This design was run with modified .lib files in place of the original ASAP7 PDK's. Gate delays, capacitances and power were changed (see the excerpt below), so these are not the results of the original ASAP7. The PDK's .lef, .gds and wire RC files are unchanged.

[src/rtl/key_debounce.sv]
`default_nettype none
`timescale 1ns/1ps
// ============================================================================
// Module     : key_debounce
// Description: Per-key 2-flop synchroniser and bounce filter with press and
//              release strobes aligned to the debounced level.
// Revision   : 1.0 - initial release
// ============================================================================
module key_debounce #(
    parameter int   KEY_NUM = 4,
    parameter int   CNT_MAX = 1_000_000,
    parameter logic RST_LVL = 1'b1
) (
    input  logic               sys_clk,
    input  logic               rst,
    input  logic [KEY_NUM-1:0] key_in,
    output logic [KEY_NUM-1:0] key_out,
    output logic [KEY_NUM-1:0] key_press,
    output logic [KEY_NUM-1:0] key_release
);

    localparam int               C_CNT_W    = $clog2(CNT_MAX);
    localparam logic [C_CNT_W-1:0] C_CNT_TERM = C_CNT_W'(CNT_MAX - 1);
    localparam logic [C_CNT_W-1:0] C_CNT_ONE  = C_CNT_W'(1);
    localparam logic [KEY_NUM-1:0] C_IDLE     = {KEY_NUM{RST_LVL}};

    logic [KEY_NUM-1:0] sync1_q, sync1_d;
    logic [KEY_NUM-1:0] sync2_q, sync2_d;
    logic [KEY_NUM-1:0] key_out_q, key_out_d;
    logic [KEY_NUM-1:0] key_press_q, key_press_d;
    logic [KEY_NUM-1:0] key_release_q, key_release_d;
    logic [C_CNT_W-1:0] cnt_q [KEY_NUM];
    logic [C_CNT_W-1:0] cnt_d [KEY_NUM];

    always_comb begin
        sync1_d       = key_in;
        sync2_d       = sync1_q;
        key_out_d     = key_out_q;
        key_press_d   = '0;
        key_release_d = '0;
        cnt_d         = '{default: '0};
        // A channel counts only while its synchronised level disagrees with
        // the debounced level; any agreement drops the count back to zero.
        for (int i = 0; i < KEY_NUM; i++) begin
            if (sync2_q[i] != key_out_q[i]) begin
                if (cnt_q[i] == C_CNT_TERM) begin
                    key_out_d[i]     = sync2_q[i];
                    key_press_d[i]   = (sync2_q[i] != RST_LVL);
                    key_release_d[i] = (sync2_q[i] == RST_LVL);
                end else begin
                    cnt_d[i] = cnt_q[i] + C_CNT_ONE;
                end
            end
        end
    end

    always_ff @(posedge sys_clk) begin
        if (rst) begin
            sync1_q       <= C_IDLE;
            sync2_q       <= C_IDLE;
            key_out_q     <= C_IDLE;
            key_press_q   <= '0;
            key_release_q <= '0;
            cnt_q         <= '{default: '0};
        end else begin
            sync1_q       <= sync1_d;
            sync2_q       <= sync2_d;
            key_out_q     <= key_out_d;
            key_press_q   <= key_press_d;
            key_release_q <= key_release_d;
            cnt_q         <= cnt_d;
        end
    end

    assign key_out     = key_out_q;
    assign key_press   = key_press_q;
    assign key_release = key_release_q;

endmodule
`default_nettype wire

[config.mk]
export PLATFORM = asap7
export DESIGN_NAME = key_debounce
export DESIGN_NICKNAME = d
export VERILOG_FILES = /design/src/rtl/key_debounce.sv
export SDC_FILE = /design/constraint.sdc
export NUM_CORES = 1
export LEC_CHECK = 0
export ABC_AREA = 1
export BUFFER_PORTS_ARGS = -buffer_cell BUFx2_ASAP7_75t_R
export CAP_MARGIN = 20
export CORE_ASPECT_RATIO = 0.5
export CORE_UTILIZATION = 25
export CORNER = TC
export CTS_BUF_LIST = BUFx8_ASAP7_75t_R
export DETAILED_ROUTE_END_ITERATION = 16
export HOLD_SLACK_MARGIN = 8.0
export PLACE_DENSITY_LB_ADDON = 0.1
export SETUP_SLACK_MARGIN = 20.0
export SLEW_MARGIN = 20
export SYNTH_ARGS = -nofsm -noshare
export SYNTH_HDL_FRONTEND = slang
export SYNTH_SLANG_ARGS = --single-unit
export TC_NLDM_LIB_FILES = /design/modified/asap7sc7p5t_AO_RVT_TT_nldm_211120.lib /design/modified/asap7sc7p5t_INVBUF_RVT_TT_nldm_220122.lib /design/modified/asap7sc7p5t_OA_RVT_TT_nldm_211120.lib /design/modified/asap7sc7p5t_SIMPLE_RVT_TT_nldm_211120.lib /design/modified/asap7sc7p5t_SEQ_RVT_TT_nldm_220123.lib
[constraint.sdc]
# times in ps, capacitances in fF
create_clock -name sys_clk -period 360 [get_ports sys_clk]
set_input_delay 18 -clock sys_clk [delete_from_list [all_inputs] [get_ports sys_clk]]
set_output_delay 18 -clock sys_clk [all_outputs]
set_load 3 [all_outputs]
[asap7_excerpts/config.mk]
# Excerpt of asap7/config.mk
# A value set with ?= is a default, which the design's own settings replace.
export DONT_USE_CELLS          = *x1p*_ASAP7* *xp*_ASAP7*
export DONT_USE_CELLS          += SDF* ICG*
export IO_PLACER_H             ?= M4
export IO_PLACER_V             ?= M5
export PLACE_DENSITY ?= 0.60
export MIN_ROUTING_LAYER       ?= M2
export MIN_CLK_ROUTING_LAYER   ?= M4
export MAX_ROUTING_LAYER       ?= M7
[asap7_excerpts/tech.lef]
# Excerpt of asap7/lef/asap7_tech_1x_201209.lef
LAYER M2
  TYPE ROUTING ;
  DIRECTION HORIZONTAL ;
  WIDTH 0.018 ;
  PITCH 0.045 0.036 ;
END M2
LAYER M3
  TYPE ROUTING ;
  DIRECTION VERTICAL ;
  PITCH 0.036 ;
  WIDTH 0.018 ;
END M3
LAYER M4
  TYPE ROUTING ;
  DIRECTION HORIZONTAL ;
  PITCH 0.048 ;
  WIDTH 0.024 ;
END M4
LAYER M5
  TYPE ROUTING ;
  DIRECTION VERTICAL ;
  PITCH 0.048 ;
  WIDTH 0.024 ;
END M5
LAYER M6
  TYPE ROUTING ;
  DIRECTION HORIZONTAL ;
  PITCH 0.064 ;
  WIDTH 0.032 ;
END M6
LAYER M7
  TYPE ROUTING ;
  DIRECTION VERTICAL ;
  PITCH 0.064 ;
  WIDTH 0.032 ;
  TYPE ROUTING ;
  DIRECTION VERTICAL ;
END M7
# Excerpt of asap7/lef/asap7sc7p5t_28_R_1x_220121a.lef
SITE asap7sc7p5t
  CLASS CORE ;
  SIZE 0.054 BY 0.270 ;
END asap7sc7p5t
[asap7_excerpts/setRC.tcl]
# Excerpt of asap7/setRC.tcl
# Resistance in kohm and capacitance in fF, per um of wire. Final timing uses extracted values instead.
set_layer_rc -layer M2 -resistance 4.62311E-02 -capacitance 1.84542E-01
set_layer_rc -layer M3 -resistance 3.63251E-02 -capacitance 1.53955E-01
set_layer_rc -layer M4 -resistance 2.03083E-02 -capacitance 1.89434E-01
set_layer_rc -layer M5 -resistance 1.93005E-02 -capacitance 1.71593E-01
set_layer_rc -layer M6 -resistance 1.18619E-02 -capacitance 1.76146E-01
set_layer_rc -layer M7 -resistance 1.25311E-02 -capacitance 1.47030E-01
set_wire_rc -signal -resistance 3.23151E-02 -capacitance 1.73323E-01
set_wire_rc -clock -resistance 5.13971E-02 -capacitance 1.44549E-01
[asap7_excerpts/modified/cells.lib]
/* modified .lib (not the original values) */
/* An excerpt, not the whole library; the values are the modified ones that the flow read. It holds,
   for a selection of cell families, the type with the most total area after synthesis (run 1). It
   also covers part of the worst setup path after synthesis (run 1). Delay tables are given for some
   arcs of that path, cut to the rows and columns near its slews and loads. Where several tables fit
   an arc's edges, the slowest sets its delay; tables that set no delay on this path are left out.
   Further tables are examples, with their first few index points only. All files have the units and
   conditions of the first. Other cells, attributes and tables are omitted. */
/* /design/modified/asap7sc7p5t_AO_RVT_TT_nldm_211120.lib (modified) */
library (asap7sc7p5t_AO_RVT_TT_nldm_211120) {
  delay_model : table_lookup;
  capacitive_load_unit (1,ff);
  leakage_power_unit : "1pW";
  time_unit : "1ps";
  voltage_unit : "1V";
  nom_voltage : 0.7;
  lu_table_template (delay_template_7x7_x1) {
    variable_1 : input_net_transition;
    variable_2 : total_output_net_capacitance;
  }
  cell (AOI21x1_ASAP7_75t_R) {
    area : 0.11664;
    leakage_power () {
      value : 104.106;
    }
    pin (Y) {
      direction : output;
      function : "(!A1 * !B) + (!A2 * !B)";
      timing () {
        related_pin : "B";
        timing_sense : negative_unate;
        timing_type : combinational;
        when : "(A1 * !A2)";
        cell_rise (delay_template_7x7_x1) {
          index_1 ("10, 20, 40");
          index_2 ("0.72, 1.44, 2.88");
          values ( \
            "12.9295, 16.1702, 22.453", \
            "16.3687, 19.7154, 25.9261", \
            "21.087, 25.6215, 33.0956" \
          );
        }
      }
    }
    pin (A1) {
      direction : input;
      capacitance : 1.3239;
      rise_capacitance : 1.30761;
      fall_capacitance : 1.3239;
    }
    pin (A2) {
      direction : input;
      capacitance : 1.14631;
      rise_capacitance : 1.14631;
      fall_capacitance : 1.14533;
    }
    pin (B) {
      direction : input;
      capacitance : 1.3499;
      rise_capacitance : 1.3499;
      fall_capacitance : 1.34756;
    }
  }
}
/* /design/modified/asap7sc7p5t_INVBUF_RVT_TT_nldm_220122.lib (modified) */
library (asap7sc7p5t_INVBUF_RVT_TT_nldm_211120) {
  lu_table_template (delay_template_7x7_x1) {
    variable_1 : input_net_transition;
    variable_2 : total_output_net_capacitance;
  }
  cell (BUFx6f_ASAP7_75t_R) {
    area : 0.1458;
    leakage_power () {
      value : 302.861;
    }
    pin (Y) {
      direction : output;
      function : "A";
      timing () {
        related_pin : "A";
        timing_sense : positive_unate;
        timing_type : combinational;
        cell_fall (delay_template_7x7_x1) {
          index_1 ("10, 20, 40, 80");
          index_2 ("11.52, 23.04, 46.08");
          values ( \
            "21.3332, 27.3826, 38.9245", \
            "24.522, 30.557, 42.082", \
            "30.1509, 36.2353, 47.7452", \
            "37.9572, 44.1993, 55.7855" \
          );
        }
      }
    }
    pin (A) {
      direction : input;
      capacitance : 1.68402;
      rise_capacitance : 1.68237;
      fall_capacitance : 1.68402;
    }
  }
  cell (INVx1_ASAP7_75t_R) {
    area : 0.04374;
    leakage_power () {
      value : 45.5313;
    }
    pin (Y) {
      direction : output;
      function : "!A";
    }
    pin (A) {
      direction : input;
      capacitance : 0.613729;
      rise_capacitance : 0.613729;
      fall_capacitance : 0.613451;
    }
  }
  cell (INVx3_ASAP7_75t_R) {
    area : 0.0729;
    pin (Y) {
      direction : output;
      function : "!A";
      timing () {
        related_pin : "A";
        timing_sense : negative_unate;
        timing_type : combinational;
        cell_fall (delay_template_7x7_x1) {
          index_1 ("20, 40");
          index_2 ("1.44, 2.88, 5.76");
          values ( \
            "10.9858, 14.394, 19.6111", \
            "14.2811, 19.024, 26.187" \
          );
        }
      }
    }
    pin (A) {
      direction : input;
      capacitance : 1.74919;
      rise_capacitance : 1.74808;
      fall_capacitance : 1.74919;
    }
  }
}
/* /design/modified/asap7sc7p5t_OA_RVT_TT_nldm_211120.lib (modified) */
library (asap7sc7p5t_OA_RVT_TT_nldm_211120) {
  lu_table_template (delay_template_7x7_x1) {
    variable_1 : input_net_transition;
    variable_2 : total_output_net_capacitance;
  }
  cell (OAI21x1_ASAP7_75t_R) {
    area : 0.11664;
    leakage_power () {
      value : 200.322;
    }
    pin (Y) {
      direction : output;
      function : "(!A1 * !A2) + (!B)";
      timing () {
        related_pin : "A1";
        timing_sense : negative_unate;
        timing_type : combinational;
        cell_rise (delay_template_7x7_x1) {
          index_1 ("5, 10");
          index_2 ("0.72, 1.44, 2.88");
          values ( \
            "9.50507, 12.1269, 17.3302", \
            "10.9007, 13.5488, 18.785" \
          );
        }
      }
    }
    pin (A1) {
      direction : input;
      capacitance : 1.46837;
      rise_capacitance : 1.46837;
      fall_capacitance : 1.44811;
    }
    pin (A2) {
      direction : input;
      capacitance : 1.2573;
      rise_capacitance : 1.2573;
      fall_capacitance : 1.2572;
    }
    pin (B) {
      direction : input;
      capacitance : 1.65091;
      rise_capacitance : 1.64809;
      fall_capacitance : 1.65091;
    }
  }
}
/* /design/modified/asap7sc7p5t_SIMPLE_RVT_TT_nldm_211120.lib (modified) */
library (asap7sc7p5t_SIMPLE_RVT_TT_nldm_211120) {
  lu_table_template (delay_template_7x7_x1) {
    variable_1 : input_net_transition;
    variable_2 : total_output_net_capacitance;
  }
  power_lut_template (power_template_7x7_x1) {
    variable_1 : input_transition_time;
    variable_2 : total_output_net_capacitance;
  }
  cell (AND2x2_ASAP7_75t_R) {
    area : 0.08748;
    leakage_power () {
      value : 161.769;
    }
    pin (Y) {
      direction : output;
      function : "(A * B)";
      timing () {
        related_pin : "A";
        timing_sense : positive_unate;
        timing_type : combinational;
        cell_rise (delay_template_7x7_x1) {
          index_1 ("5, 10");
          index_2 ("1.44, 2.88");
          values ( \
            "28.0589, 33.2329", \
            "29.8079, 34.9664" \
          );
        }
      }
    }
    pin (A) {
      direction : input;
      capacitance : 0.488159;
      rise_capacitance : 0.488159;
      fall_capacitance : 0.474804;
    }
    pin (B) {
      direction : input;
      capacitance : 0.531585;
      rise_capacitance : 0.531285;
      fall_capacitance : 0.531585;
    }
  }
  cell (NAND2x1_ASAP7_75t_R) {
    area : 0.08748;
    leakage_power () {
      value : 78.4625;
    }
    pin (Y) {
      direction : output;
      function : "(!A) + (!B)";
      internal_power () {
        related_pin : "B";
        rise_power (power_template_7x7_x1) {
          index_1 ("5, 10");
          index_2 ("0.72, 1.44, 2.88");
          values ( \
            "0.135726, 0.141126, 0.145499", \
            "0.130387, 0.134617, 0.13951" \
          );
        }
      }
    }
    pin (A) {
      direction : input;
      capacitance : 1.35655;
      rise_capacitance : 1.35655;
      fall_capacitance : 1.30694;
    }
    pin (B) {
      direction : input;
      capacitance : 1.35675;
      rise_capacitance : 1.35471;
      fall_capacitance : 1.35675;
    }
  }
  cell (NAND3x2_ASAP7_75t_R) {
    area : 0.2916;
    pin (Y) {
      direction : output;
      function : "(!A) + (!B) + (!C)";
      timing () {
        related_pin : "C";
        timing_sense : negative_unate;
        timing_type : combinational;
        cell_rise (delay_template_7x7_x1) {
          index_1 ("10, 20, 40, 80");
          index_2 ("2.88, 5.76, 11.52, 23.04");
          values ( \
            "16.2718, 21.3709, 31.2204, 50.6211", \
            "19.2165, 24.3299, 34.1868, 53.5975", \
            "25.53, 30.6705, 40.5764, 59.8657", \
            "35.0362, 41.938, 53.2108, 72.8263" \
          );
        }
      }
    }
    pin (A) {
      direction : input;
      capacitance : 3.62206;
      rise_capacitance : 3.61083;
      fall_capacitance : 3.62206;
    }
    pin (B) {
      direction : input;
      capacitance : 3.54059;
      rise_capacitance : 3.54059;
      fall_capacitance : 3.40111;
    }
    pin (C) {
      direction : input;
      capacitance : 3.267;
      rise_capacitance : 3.267;
      fall_capacitance : 3.10678;
    }
  }
  cell (NOR2x1_ASAP7_75t_R) {
    area : 0.08748;
    leakage_power () {
      value : 91.0897;
    }
    pin (Y) {
      direction : output;
      function : "(!A * !B)";
      timing () {
        related_pin : "A";
        timing_sense : negative_unate;
        timing_type : combinational;
        cell_fall (delay_template_7x7_x1) {
          index_1 ("40, 80, 160");
          index_2 ("1.44, 2.88, 5.76, 11.52");
          values ( \
            "23.5292, 30.0296, 40.4295, 60.7557", \
            "31.4671, 40.4443, 54.3913, 76.2778", \
            "42.6379, 54.8529, 73.9437, 102.889" \
          );
        }
      }
      internal_power () {
        related_pin : "B";
        rise_power (power_template_7x7_x1) {
          index_1 ("5, 10, 20");
          index_2 ("0.72, 1.44");
          values ( \
            "0.191588, 0.195343", \
            "0.185514, 0.191292", \
            "0.181343, 0.184422" \
          );
        }
      }
    }
    pin (A) {
      direction : input;
      capacitance : 1.36185;
      rise_capacitance : 1.31069;
      fall_capacitance : 1.36185;
    }
    pin (B) {
      direction : input;
      capacitance : 1.38336;
      rise_capacitance : 1.38336;
      fall_capacitance : 1.38001;
    }
  }
  cell (OR2x2_ASAP7_75t_R) {
    area : 0.08748;
    leakage_power () {
      value : 109.636;
    }
    pin (Y) {
      direction : output;
      function : "(A) + (B)";
      timing () {
        related_pin : "A";
        timing_sense : positive_unate;
        timing_type : combinational;
        cell_rise (delay_template_7x7_x1) {
          index_1 ("5, 10");
          index_2 ("1.44, 2.88, 5.76");
          values ( \
            "24.484, 28.9485, 36.9349", \
            "26.8186, 31.3042, 39.2942" \
          );
        }
      }
    }
    pin (A) {
      direction : input;
      capacitance : 0.765143;
      rise_capacitance : 0.748142;
      fall_capacitance : 0.765143;
    }
    pin (B) {
      direction : input;
      capacitance : 0.786354;
      rise_capacitance : 0.786354;
      fall_capacitance : 0.784534;
    }
  }
  cell (XOR2x2_ASAP7_75t_R) {
    area : 0.16038;
    leakage_power () {
      value : 167.506;
    }
    pin (Y) {
      direction : output;
      function : "(A * !B) + (!A * B)";
      timing () {
        related_pin : "A";
        timing_sense : positive_unate;
        timing_type : combinational;
        when : "!B";
        cell_rise (delay_template_7x7_x1) {
          index_1 ("5, 10, 20");
          index_2 ("1.44, 2.88");
          values ( \
            "22.1734, 25.9339", \
            "23.3346, 27.0925", \
            "25.4876, 29.2281" \
          );
        }
      }
    }
    pin (A) {
      direction : input;
      capacitance : 1.2063;
      rise_capacitance : 1.09928;
      fall_capacitance : 1.2063;
    }
    pin (B) {
      direction : input;
      capacitance : 1.27336;
      rise_capacitance : 1.27336;
      fall_capacitance : 1.26328;
    }
  }
}
/* /design/modified/asap7sc7p5t_SEQ_RVT_TT_nldm_220123.lib (modified) */
library (asap7sc7p5t_SEQ_RVT_TT_nldm_220123) {
  lu_table_template (delay_template_7x7) {
    variable_1 : input_net_transition;
    variable_2 : total_output_net_capacitance;
  }
  power_lut_template (passive_power_template_7x1) {
    variable_1 : input_transition_time;
  }
  cell (DFFHQNx1_ASAP7_75t_R) {
    area : 0.2916;
    leakage_power () {
      value : 192.979;
    }
    pin (QN) {
      direction : output;
      function : "IQN";
      timing () {
        related_pin : "CLK";
        timing_sense : non_unate;
        timing_type : rising_edge;
        cell_rise (delay_template_7x7) {
          index_1 ("5, 10, 20");
          index_2 ("1.44, 2.88, 5.76");
          values ( \
            "63.1454, 72.8278, 89.063", \
            "65.2574, 74.9419, 91.175", \
            "69.2343, 78.9177, 95.1521" \
          );
        }
      }
    }
    pin (CLK) {
      direction : input;
      capacitance : 0.66463;
      rise_capacitance : 0.664254;
      fall_capacitance : 0.66463;
      internal_power () {
        when : "(!D * !QN)";
        fall_power (passive_power_template_7x1) {
          index_1 ("5, 10, 20");
          values ( \
            "0.436116, 0.433508, 0.429025" \
          );
        }
      }
    }
    pin (D) {
      direction : input;
      capacitance : 0.782351;
      rise_capacitance : 0.782351;
      fall_capacitance : 0.777988;
    }
    ff (IQN,IQNN) {
      clocked_on : "CLK";
      next_state : "!D";
    }
  }
}
# results with the modified .lib
After elaboration in Yosys (flattened, before gate mapping)
Cells that the tools add are included.
- logic and storage cells: 54
- bits in registers: 100
- output and inout port bits: 12
- bits of input ports: 6
- $add $sub $neg: 4
- bitwise operators: 12
- reduce and logical (&&, ||, !) cells: 12
- eq/ne operators: 8
- operators with widths (cell ; count):
    20-bit by 1-bit adder with 20-bit output (second input constant) ; 4
    20-bit == test (second input constant) ; 4
    3-bit OR reduction ; 8
    1-bit NOT ; 12
    2-bit AND reduction ; 4
    1-bit != test ; 4

Longest topological paths before layout
Gate-level depths: netlist (run 1).
- word-level depth: 3
- gate-level depth with buffers: 9
- gate-level depth less buffers: 8

Worst setup path after synthesis (run 1)
OpenSTA, ideal clock, no wires.
- path type: register to register
- start: register cnt_q[4] (netlist bit)
- end: register cnt_q[14] (netlist bit)
- clock period less this slack: 311.6 ps
- arrival time: 285.5 ps
- library setup time: 26.1 ps
- cell stages (with the launch flop): 8
- path slack: 48.4 ps
- cell sequence: DFFHQNx1 NOR2x1 NAND3x2 INVx3 NAND3x2 NAND2x2 BUFx6f AOI21x1
- longest elaborated chain between the ends: 2
- RTL lines (item ; RTL line ; text):
    start, declared ; 32 ; logic [C_CNT_W-1:0] cnt_q [KEY_NUM];
    start signal, assigned ; 71 ; cnt_q <= cnt_d;
    branches (longest 2 deep; another with 20-bit by 1-bit adder with 20-bit output) ; n/a ;
Parallel ways; which one is timed is not known.
A chain may end at the register's enable or synchronous reset.

Worst setup path in the final report (run 1)
- start: register cnt_q[60] (netlist bit)
- end: register cnt_q[72] (netlist bit)
The elaborated chain is that of the path after synthesis.

The excerpt's cells in the synthesized netlist (run 1)
- instances and area (library cell ; count ; total area (sq um)):
    DFFHQNx1 ; 100 ; 29.160
    NOR2x1 ; 142 ; 12.422
    NAND2x1 ; 97 ; 8.486
    INVx1 ; 104 ; 4.549
    XOR2x2 ; 25 ; 4.010
    AOI21x1 ; 22 ; 2.566
    OAI21x1 ; 19 ; 2.216
    NAND3x2 ; 5 ; 1.458
    AND2x2 ; 14 ; 1.225
    OR2x2 ; 9 ; 0.787
    BUFx6f ; 4 ; 0.583
    INVx3 ; 1 ; 0.073
    other types (18) ; 133 ; 18.006
    all cells ; 675 ; 85.541

Cell delays on the worst setup path before layout (run 1)
OpenSTA, ideal clock, no wires.
- path type: register to register
- clock arrival at the launching flip-flop: 0.0 ps
- arcs (library cell ; arc ; edge in and out ; slew at the input (ps) ; output load (fF) ; cell delay (ps)):
    DFFHQNx1 ; CLK -> QN ; rise -> rise ; 0.0 ; 5.00 ; 82.7
    NOR2x1 ; A -> Y ; rise -> fall ; 66.5 ; 4.41 ; 43.7
    NAND3x2 ; C -> Y ; fall -> rise ; 49.3 ; 6.33 ; 34.3
    INVx3 ; A -> Y ; rise -> fall ; 40.0 ; 4.76 ; 23.7
    NAND3x2 ; C -> Y ; fall -> rise ; 26.3 ; 6.42 ; 27.4
    NAND2x2 ; B -> Y ; rise -> fall ; 36.3 ; 10.70 ; 25.5
    BUFx6f ; A -> Y ; fall -> fall ; 38.4 ; 14.92 ; 31.5
    AOI21x1 ; B -> Y ; fall -> rise ; 20.0 ; 0.78 ; 16.7
- arrival time: 285.5 ps
- required time: 333.9 ps
- path slack: 48.4 ps

# results with the modified .lib
==> flow_summary.ini, run 1 <==
[outcome]
outcome = completed

[timing]
fmax_mhz = 3120
slew-limit-headroom_pct = 61.9
worstMarginPinSlew_ps = 122
hold_ws_ps = 17.9
tns_ps = 0
rsz0062_at_grt = false
drv_slew = 0
setup_viol = 0
finalCriticalPeriod_ps = 321
timing_hold_violations_final = 0
finalCritPeriodShare_pct = 89.1
fin_skew_ps = 4.49

[worst_setup_path]
cp_cell_sequence = NOR2x2, NAND2x2, NOR2x2, INVx4, NOR2x2, XOR2x2, NOR2x1
cpPeakStageDelay_ps = 89
start_kind = flip-flop
critPathTopFamily = simple AND/OR/NAND/NOR gates
endpoint_kind = flip-flop
crit_slowest_cell = DFFHQNx1
crit_type = flip-flop to flip-flop
path_buf_inv = 1
timing.critical_path.mode_cell = NOR2x2
crit_fanout = 8
cp.required_ps = 400
cp.arrival_ps = 361

[power_and_ir_drop]
total_power_uw = 482
clkPwrFrac_pct = 45.2
swShare_pct = 35.6
power.density_mw_per_mm2 = 5110
p_int_uw = 311
irDropWorstVdd_v = 0.00202
p_leak_uw = 0.0681
p_seq_share_pct = 52.1
pwr-share-comb_pct = 2.7
p_sw_uw = 172

[final_layout]
design_area_um2 = 94.4
layout-drive-gt1-share_pct = 23.0
area_growth_pct = 10.3
diodes = 0
final_nets = 729

[placed_design]
port_buffers = 17
dpl.hpwl_um = 1020
gp_congestion = 0.517
placed_area_um2 = 90.7

[synthesis]
synth_seq_area_share_pct = 34.1
synth_fa_ha_area_share_pct = 0
synthesis.area_um2 = 85.5
ys_top_cells_by_count = NOR2x1 (142), INVx1 (104), DFFHQNx1 (100)
synth_xor_area_share_pct = 6.75
synth_cell_types = 30
synth_comb_area_leader = simple AND/OR/NAND/NOR gates
synth_ff_type = DFFHQNx1
synthSimpleGateAreaFrac_pct = 44.0
synth.most_common_cell = NOR2x1
avgSynthCellArea_um2 = 0.127
synth-compound-area-share_pct = 7.33
syn_inst = 675
synth_area_leaders = DFFHQNx1 (34%), NOR2x1 (15%), NAND2x1 (9.9%)
syn_nets = 681
yosysWarnings = 1
postSynthRegisterBits = 100
synth.largest_area_cell = DFFHQNx1
async_flop_share_pct = 0
netlist.area_leader.share_pct = 34.1

[clocking]
clk_pin_slew_ps = 21
ctsResizeCount = 0
cts-root-buf = BUFx8
cts_tree = done
htree_levels = 3
clk_latency_ps = 56
cts_buffer_depth = 2
cts_sinks = 100
numCtsBuffers = 9

[run]
maxCapViolations = 0

[die]
die_area_um2 = 425
start_util_pct = 25.3
io_pins = 18
num_rows = 48
die_height_um = 15.1
die_width_um = 28.2
coreArea_um2 = 338

[routing]
drt-total-wl_um = 1310
route.detailed.drc = 0
detail-route-antenna-nets = 0
dr_total_vias = 4682
wl_per_cell_um = 1.55
vias_per_cell = 5.52
drt_first_pass_iters = 3
drtIter0Drc = 99

[worst_hold_path]
worstHoldPathType = input pin to flip-flop

[global_routing]
m2_usage_pct = 9.32
use_m4_pct = 1.68
grt.overflow.total = 0
grtUsageTotal_pct = 4.10
grt_pass1_vias = 4716
grt_max_degree = 20
grt_first_pass_wirelength_um = 2190
grt_busiest_layer = M2
m3_usage_pct = 7.97
worst register-to-register path, delay by kind of cell (launching register included):
| kind | cells | stage delay [ps] |
|---|---|---|
| XOR/XNOR | 1 | 35 |
| buffers and inverters | 1 | 28 |
| flip-flops | 1 | 89 |
| AND/OR/NAND/NOR | 5 | 154 |
cell families (layout without fill, tap and decap cells):
group,Yosys count,after routing
flops,100,100
xor+xnor,36,36
buf+inv,128,180
compound gates,55,55
simple gates,356,356
worst paths after layout:
path	cells after the start	slack (ps)	from	end
worst max register to register	7	39	cnt_q[60]	cnt_q[72]
worst max-delay path	7	39	cnt_q[60]	cnt_q[72]
worst min register to register	1	54	sync1_q[3]	sync2_q[3]
worst min-delay path	4	18	key_in[2]	sync1_q[2]
power groups by stage:
stage | registers [µW] | clock network (µW) | logic (µW)
after floorplan | 262 | 0 | 10.5
after global routing | 251 | 238 | 13.9
after CTS | 252 | 227 | 13.0
after detailed placement | 262 | 0 | 11.9
final | 251 | 218 | 13.1
after global placement | 262 | 0 | 12.0
state kept, by name, indices dropped and copies added, names as in the netlist:
name	count
key_out	4
cnt_q	80
key_release	4
sync1_q	4
sync2_q	4
key_press	4
area by class of cell:
| class | count | area (µm²) |
|---|---|---|
| Clock buffer | 10 | 1.75 |
| Clock inverter | 5 | 0.977 |
| Fill cell | 1607 | 244 |
| Inverter | 121 | 5.69 |
| Multi-Input combinational cell | 447 | 49.7 |
| Sequential cell | 100 | 29.2 |
| Tap cell | 121 | 3.53 |
| Timing Repair Buffer | 44 | 3.60 |
placed cells by master, fill, tap and decap left out, drive strengths merged:
cell type	Yosys	layout
NOR3	21	21
OA211	2	2
AND2	15	15
CKINVDC	0	2
AND3	8	8
OA21	5	5
NAND3	44	44
OA31	1	1
OAI21	19	19
NOR2	155	155
NAND2	102	102
OR2	9	9
AO21	6	6
XOR2	25	25
XNOR2	11	11
AOI21	22	22
BUF	7	54
OR3	2	2
DFFHQN	100	100
INV	121	124
through the flow:
stage | std cells | setup WS [ps] | utilization (%)
6_report | 848 | 39.4 | 27.9
5_1_grt | 848 | 20.6 | 27.9
4_1_cts | 844 | 30.9 | 27.8
3_5_place_dp | 821 | 36.3 | 26.8
3_3_place_gp | 821 | 41.1 | 26.8
2_1_floorplan | 675 | 48.4 | -
timing repair:
action	4_1_cts	5_1_grt
setup endpoints to repair	0	7
endpoints found under the hold margin	4	0
hold buffers	8	0
setup buffers	0	4
layer usage:
layer	wire (µm)	up-vias	share of wire, %
M1	-	2124	-
M2	622	2470	47
M3	618	58	47
M4	41	30	3.1
M5	31	0	2.4
M6	0	0	0
M7	0	-	0
(Power assumes the default switching activity.)
==> inputs of run 2 (changes only) <==
--- a/config.mk
+++ b/config.mk
@@ -8,6 +8,8 @@
 export ABC_AREA = 1
 export BUFFER_PORTS_ARGS = -buffer_cell BUFx2_ASAP7_75t_R
 export CAP_MARGIN = 20
+export CELL_PAD_IN_SITES_DETAIL_PLACEMENT = 1
+export CELL_PAD_IN_SITES_GLOBAL_PLACEMENT = 2
 export CORE_ASPECT_RATIO = 0.5
 export CORE_UTILIZATION = 25
 export CORNER = TC
# results with the modified .lib
==> run 2 against run 1 <==
Global-route usage rose by 0.35 points. Setup slack got worse by 4.8 ps. First-iteration DRC count fell by 62%. Wire length rose by 9.1%. Worst hold slack got worse by 1.8 ps. Sequential power barely moved. Critical endpoint is now cnt_q[73].
==> flow_summary.ini, run 2 (synthesis gave the netlist of run 1 again) <==
[power_and_ir_drop]
power.density_mw_per_mm2 = 5140
total_power_uw = 486
swShare_pct = 36.7
pwr-share-comb_pct = 2.6
p_sw_uw = 178
clkPwrFrac_pct = 45.6
p_int_uw = 307
p_seq_share_pct = 51.7
irDropWorstVdd_v = 0.00192
p_leak_uw = 0.0681

[clocking]
cts-root-buf = BUFx8
clk_latency_ps = 58
ctsResizeCount = 0
cts_buffer_depth = 2
htree_levels = 3
numCtsBuffers = 9
cts_sinks = 100
cts_tree = done
clk_pin_slew_ps = 22

[global_routing]
grt.overflow.total = 0
grtUsageTotal_pct = 4.45
grt_max_degree = 20
grt_pass1_vias = 4850
grt_first_pass_wirelength_um = 2360

[timing]
drv_slew = 0
setup_viol = 0
timing_hold_violations_final = 0
fin_skew_ps = 5.80
finalCriticalPeriod_ps = 325
worstMarginPinSlew_ps = 125
fmax_mhz = 3070
rsz0062_at_grt = false
finalCritPeriodShare_pct = 90.4
slew-limit-headroom_pct = 61.0
tns_ps = 0

[routing]
drtIter0Drc = 38
drt_first_pass_iters = 3
drt-total-wl_um = 1430
route.detailed.drc = 0
detail-route-antenna-nets = 0
vias_per_cell = 5.64
wl_per_cell_um = 1.69
dr_total_vias = 4786

[worst_setup_path]
cp_cell_sequence = NOR2x2, NAND2x2, NOR2x2, NAND2x2, INVx2, AO21x1, AOI21x1
crit_slowest_cell = DFFHQNx1
cp.required_ps = 398
crit_type = flip-flop to flip-flop
crit_fanout = 8
cpPeakStageDelay_ps = 90
endpoint_kind = flip-flop
cp.arrival_ps = 364
start_kind = flip-flop

[worst_hold_path]
worstHoldPathType = input pin to flip-flop

[die]
num_rows = 48
die_width_um = 28.2
start_util_pct = 25.3
io_pins = 18
coreArea_um2 = 338
die_height_um = 15.1
die_area_um2 = 425

[placed_design]
gp_congestion = 0.517
dpl.hpwl_um = 1100
port_buffers = 17
placed_area_um2 = 90.9

[run]
maxCapViolations = 0

[final_layout]
multi_input_area_um2 = 49.7
layout-drive-gt1-share_pct = 23.1
fin_util_pct = 28.0
largest_reg_flops = 80
design_area_um2 = 94.6
top_register = cnt_q
final_common_cell = NOR2x1
final_nets = 729
diodes = 0
most-common-layout-cells = NOR2x1 (142), INVx1 (104), DFFHQNx1 (100), NAND2x1 (97), NAND3x1 (39)
fillers = 1821
area_growth_pct = 10.6
regArea_um2 = 29.2

[outcome]
outcome = completed
[run 2: worst paths after layout]
path / startpoint / end / slack, ps / cells past startpoint
setup / recovery: cnt_q[60] / cnt_q[73] / 35 / 7
hold / removal: key_in[1] / sync1_q[1] / 16 / 4
setup reg to reg: cnt_q[60] / cnt_q[73] / 35 / 7
hold reg to reg: sync1_q[2] / sync2_q[2] / 54 / 1
[run 2: through the flow]
step           hold WS, ps  worst slack [ps]  cells
4_1_cts               12.5              33.8    848
6_report              16.1              34.6    849
2_1_floorplan         33.5              48.4    675
5_1_grt               11.7              21.6    849
3_3_place_gp          49.8              40.6    824
3_5_place_dp          49.4              38.0    824
[run 2: power groups by stage]
stage / clock network [µW] / logic [µW] / registers (µW)
final: 222 / 12.8 / 251
after global routing: 242 / 13.7 / 251
after CTS: 233 / 13.0 / 251
after detailed placement: 0 / 11.9 / 262
after global placement: 0 / 12.0 / 262
after floorplan: 0 / 10.5 / 262
[run 2: cell type report]
type,instances,area share [%]
Multi-Input combinational cell,447,52.5
Tap cell,121,3.73
Clock inverter,7,1.46
Timing Repair Buffer,44,3.75
Sequential cell,100,30.8
Clock buffer,9,1.67
Inverter,121,6.01
[run 2: timing repair]
item                                    in CTS  in global routing
hold buffers                                 8                  0
endpoints found under the hold margin        4                  0
setup buffers                                0                  1
endpoints found under the setup margin       0                  2
[run 2: per-layer routing]
layer,routed length [µm],GRT usage (%),vias to the layer above
M4,42,1.87,29
M5,26,0.924,0
M2,678,10.3,2595
M3,687,8.56,37
M6,0,0,0
M7,0,0,-
M1,-,-,2125
[run 2: critical path: cells and delay by family, from the launching register on]
family          cells  cell delay [ps]
compound gates      2               51
buf+inv             1               29
flops               1               90
simple gates        4              135
==> inputs of run 3 (changes only) <==
--- a/config.mk
+++ b/config.mk
@@ -7,7 +7,6 @@
 export LEC_CHECK = 0
 export ABC_AREA = 1
 export BUFFER_PORTS_ARGS = -buffer_cell BUFx2_ASAP7_75t_R
-export CAP_MARGIN = 20
 export CELL_PAD_IN_SITES_DETAIL_PLACEMENT = 1
 export CELL_PAD_IN_SITES_GLOBAL_PLACEMENT = 2
 export CORE_ASPECT_RATIO = 0.5
==> constraint.sdc (replaced) <==
# times in ps, capacitances in fF
create_clock -name sys_clk -period 302 [get_ports sys_clk]
set_input_delay 15.1 -clock sys_clk [delete_from_list [all_inputs] [get_ports sys_clk]]
set_output_delay 15.1 -clock sys_clk [all_outputs]
set_load 3 [all_outputs]
# results with the modified .lib
==> run 3 against run 2 <==
Fmax grew 16%. Clock skew decreased by 0.67 ps. Wire length up 6.5%. Clock power is 19% higher. Worst hold slack got worse by 2.3 ps. Non-clock buffer count is 107 higher. Count of clock-buffer cells in the layout grew 1. Largest cell class unchanged. Setup slack worse by 14 ps. Via count rose by 10%. Global-route usage grew 0.28 points. Register-to-register slack got worse by 14 ps. Critical path depth is the same.
==> flow_summary.ini, run 3 (synthesis gave the netlist of run 1 again) <==
[timing]
fin_skew_ps = 5.13
finalCriticalPeriod_ps = 281
worstMarginPinSlew_ps = 95.1
slew-limit-headroom_pct = 70.3
timing_hold_violations_final = 0
drv_slew = 0
fmax_mhz = 3560
rsz0062_at_grt = true
setup_viol = 0
finalCritPeriodShare_pct = 93.1

[placed_design]
placed_area_um2 = 96.7
dpl.hpwl_um = 1170
gp_congestion = 0.526
port_buffers = 17

[power_and_ir_drop]
irDropWorstVdd_v = 0.00212
power.density_mw_per_mm2 = 5500
p_int_uw = 372
swShare_pct = 36.2
clkPwrFrac_pct = 45.3
pwr-share-comb_pct = 3.3
p_seq_share_pct = 51.3
p_sw_uw = 211
p_leak_uw = 0.0878

[clocking]
cts_tree = done
numCtsBuffers = 9
cts_sinks = 100
cts-root-buf = BUFx8
htree_levels = 3
cts_buffer_depth = 2
clk_pin_slew_ps = 22
clk_latency_ps = 58

[worst_setup_path]
crit_fanout = 5
cp.required_ps = 344
timing.critical_path.depth = 7
start_kind = flip-flop
path_buf_inv = 2
cp.arrival_ps = 323
reg2regPathDepth = 7
crit_slowest_cell = DFFHQNx1
endpoint_kind = flip-flop
critPathTopFamily = simple AND/OR/NAND/NOR gates
timing.critical_path.mode_cell = NOR2x2
crit_type = flip-flop to flip-flop
cp_cell_sequence = NOR2x2, NAND3x2, NOR2x2, INVx4, OAI21x1, BUFx3, AOI21x1
cpPeakStageDelay_ps = 83

[die]
die_width_um = 28.2
die_area_um2 = 425
die_height_um = 15.1
coreArea_um2 = 338
start_util_pct = 25.3
io_pins = 18
num_rows = 48

[final_layout]
top_register = cnt_q
layout-drive-gt1-share_pct = 37.1
design_area_um2 = 106
multi_input_area_um2 = 51.2
fillers = 1914
most-common-layout-cells = NOR2x1 (126), BUFx3 (112), INVx1 (97), NAND2x1 (94), DFFHQNx1 (94)
largest_reg_flops = 80
diodes = 0
area_growth_pct = 23.8
fin_util_pct = 31.3
final_common_cell = NOR2x1
final_nets = 836
regArea_um2 = 29.2

[routing]
detail-route-antenna-nets = 0
drt_first_pass_iters = 4
vias_per_cell = 5.52
drtIter0Drc = 34
dr_total_vias = 5281
route.detailed.drc = 0
drt-total-wl_um = 1530
wl_per_cell_um = 1.60

[global_routing]
grtUsageTotal_pct = 4.73
grt_first_pass_wirelength_um = 2520
grt.overflow.total = 0
grt_pass1_vias = 5453
grt_max_degree = 17

[outcome]
outcome = completed

[worst_hold_path]
worstHoldPathType = input pin to flip-flop
hold_depth = 4

[run]
maxCapViolations = 0
run 3: cell types whose count changed in the layout (fill, tap and decap cells not counted), moves of 3 or more:
cell and change:
NAND2x2 +3, CKINVDCx5p33 -3, BUFx3 +94, INVx2 +6
NOR2x1 -16, INVx1 -7, NAND2x1 -3, DFFHQNx1 -6
BUFx6f +12, DFFHQNx2 +6, NOR2x2 +16
run 3: path summary, 6_finish.rpt:
check / startpoint / to / slack, ps
max: cnt_q[21] / cnt_q[39] / 21
min: key_in[1] / sync1_q[1] / 14
max reg2reg: cnt_q[21] / cnt_q[39] / 21
min reg2reg: sync1_q[2] / sync2_q[2] / 53
run 3: per-stage QoR:
step | worst slack [ps] | setup TNS [ps] | instances | power, µW | hold slack (ps)
2_1_floorplan | -6.08 | -96.8 | 675 | 325 | 30.6
3_3_place_gp | 0.499 | 0 | 877 | 328 | 47.9
3_5_place_dp | -0.504 | -0.868 | 877 | 328 | 47.2
4_1_cts | 19.2 | 0 | 923 | 593 | 10.3
5_1_grt | 12.1 | 0 | 956 | 606 | 10.6
6_report | 21.0 | 0 | 956 | 583 | 13.8
run 3: what timing repair did:
item / CTS / global route
endpoints found under the setup margin: 62 / 62
setup buffers: 22 / 32
gates cloned: 0 / 1
hold endpoints to repair: 4 / 0
gates resized for setup: 8 / 21
hold buffers: 8 / 0
pin swaps: 10 / 20
run 3: final cells by class:
type / count / area share, %
repair buffers: 151 / 13.0
flip-flops and latches: 100 / 27.6
well taps: 121 / 3.33
clock buffers: 10 / 1.65
multi-input cells: 447 / 48.4
inverters: 121 / 5.51
clock inverters: 6 / 0.578
run 3: per-layer routing:
metal,wire length [µm],GRT usage (%)
M7,0,0
M6,0,0
M5,30,1.10
M4,44,1.83
M3,755,9.67
M2,698,10.3
run 3: worst min-delay path: stages:
cell   delay [ps]
BUFx2          14
BUFx2          15
BUFx2          15
OR2x2          28
run 3: power by group through the flow:
stage / registers, µW / clock network, µW / logic, µW
after global routing: 299 / 286 / 20.7
after floorplan: 312 / 0 / 13.0
after detailed placement: 312 / 0 / 16.5
after CTS: 299 / 274 / 19.1
final: 299 / 264 / 19.4
after global placement: 312 / 0 / 16.6
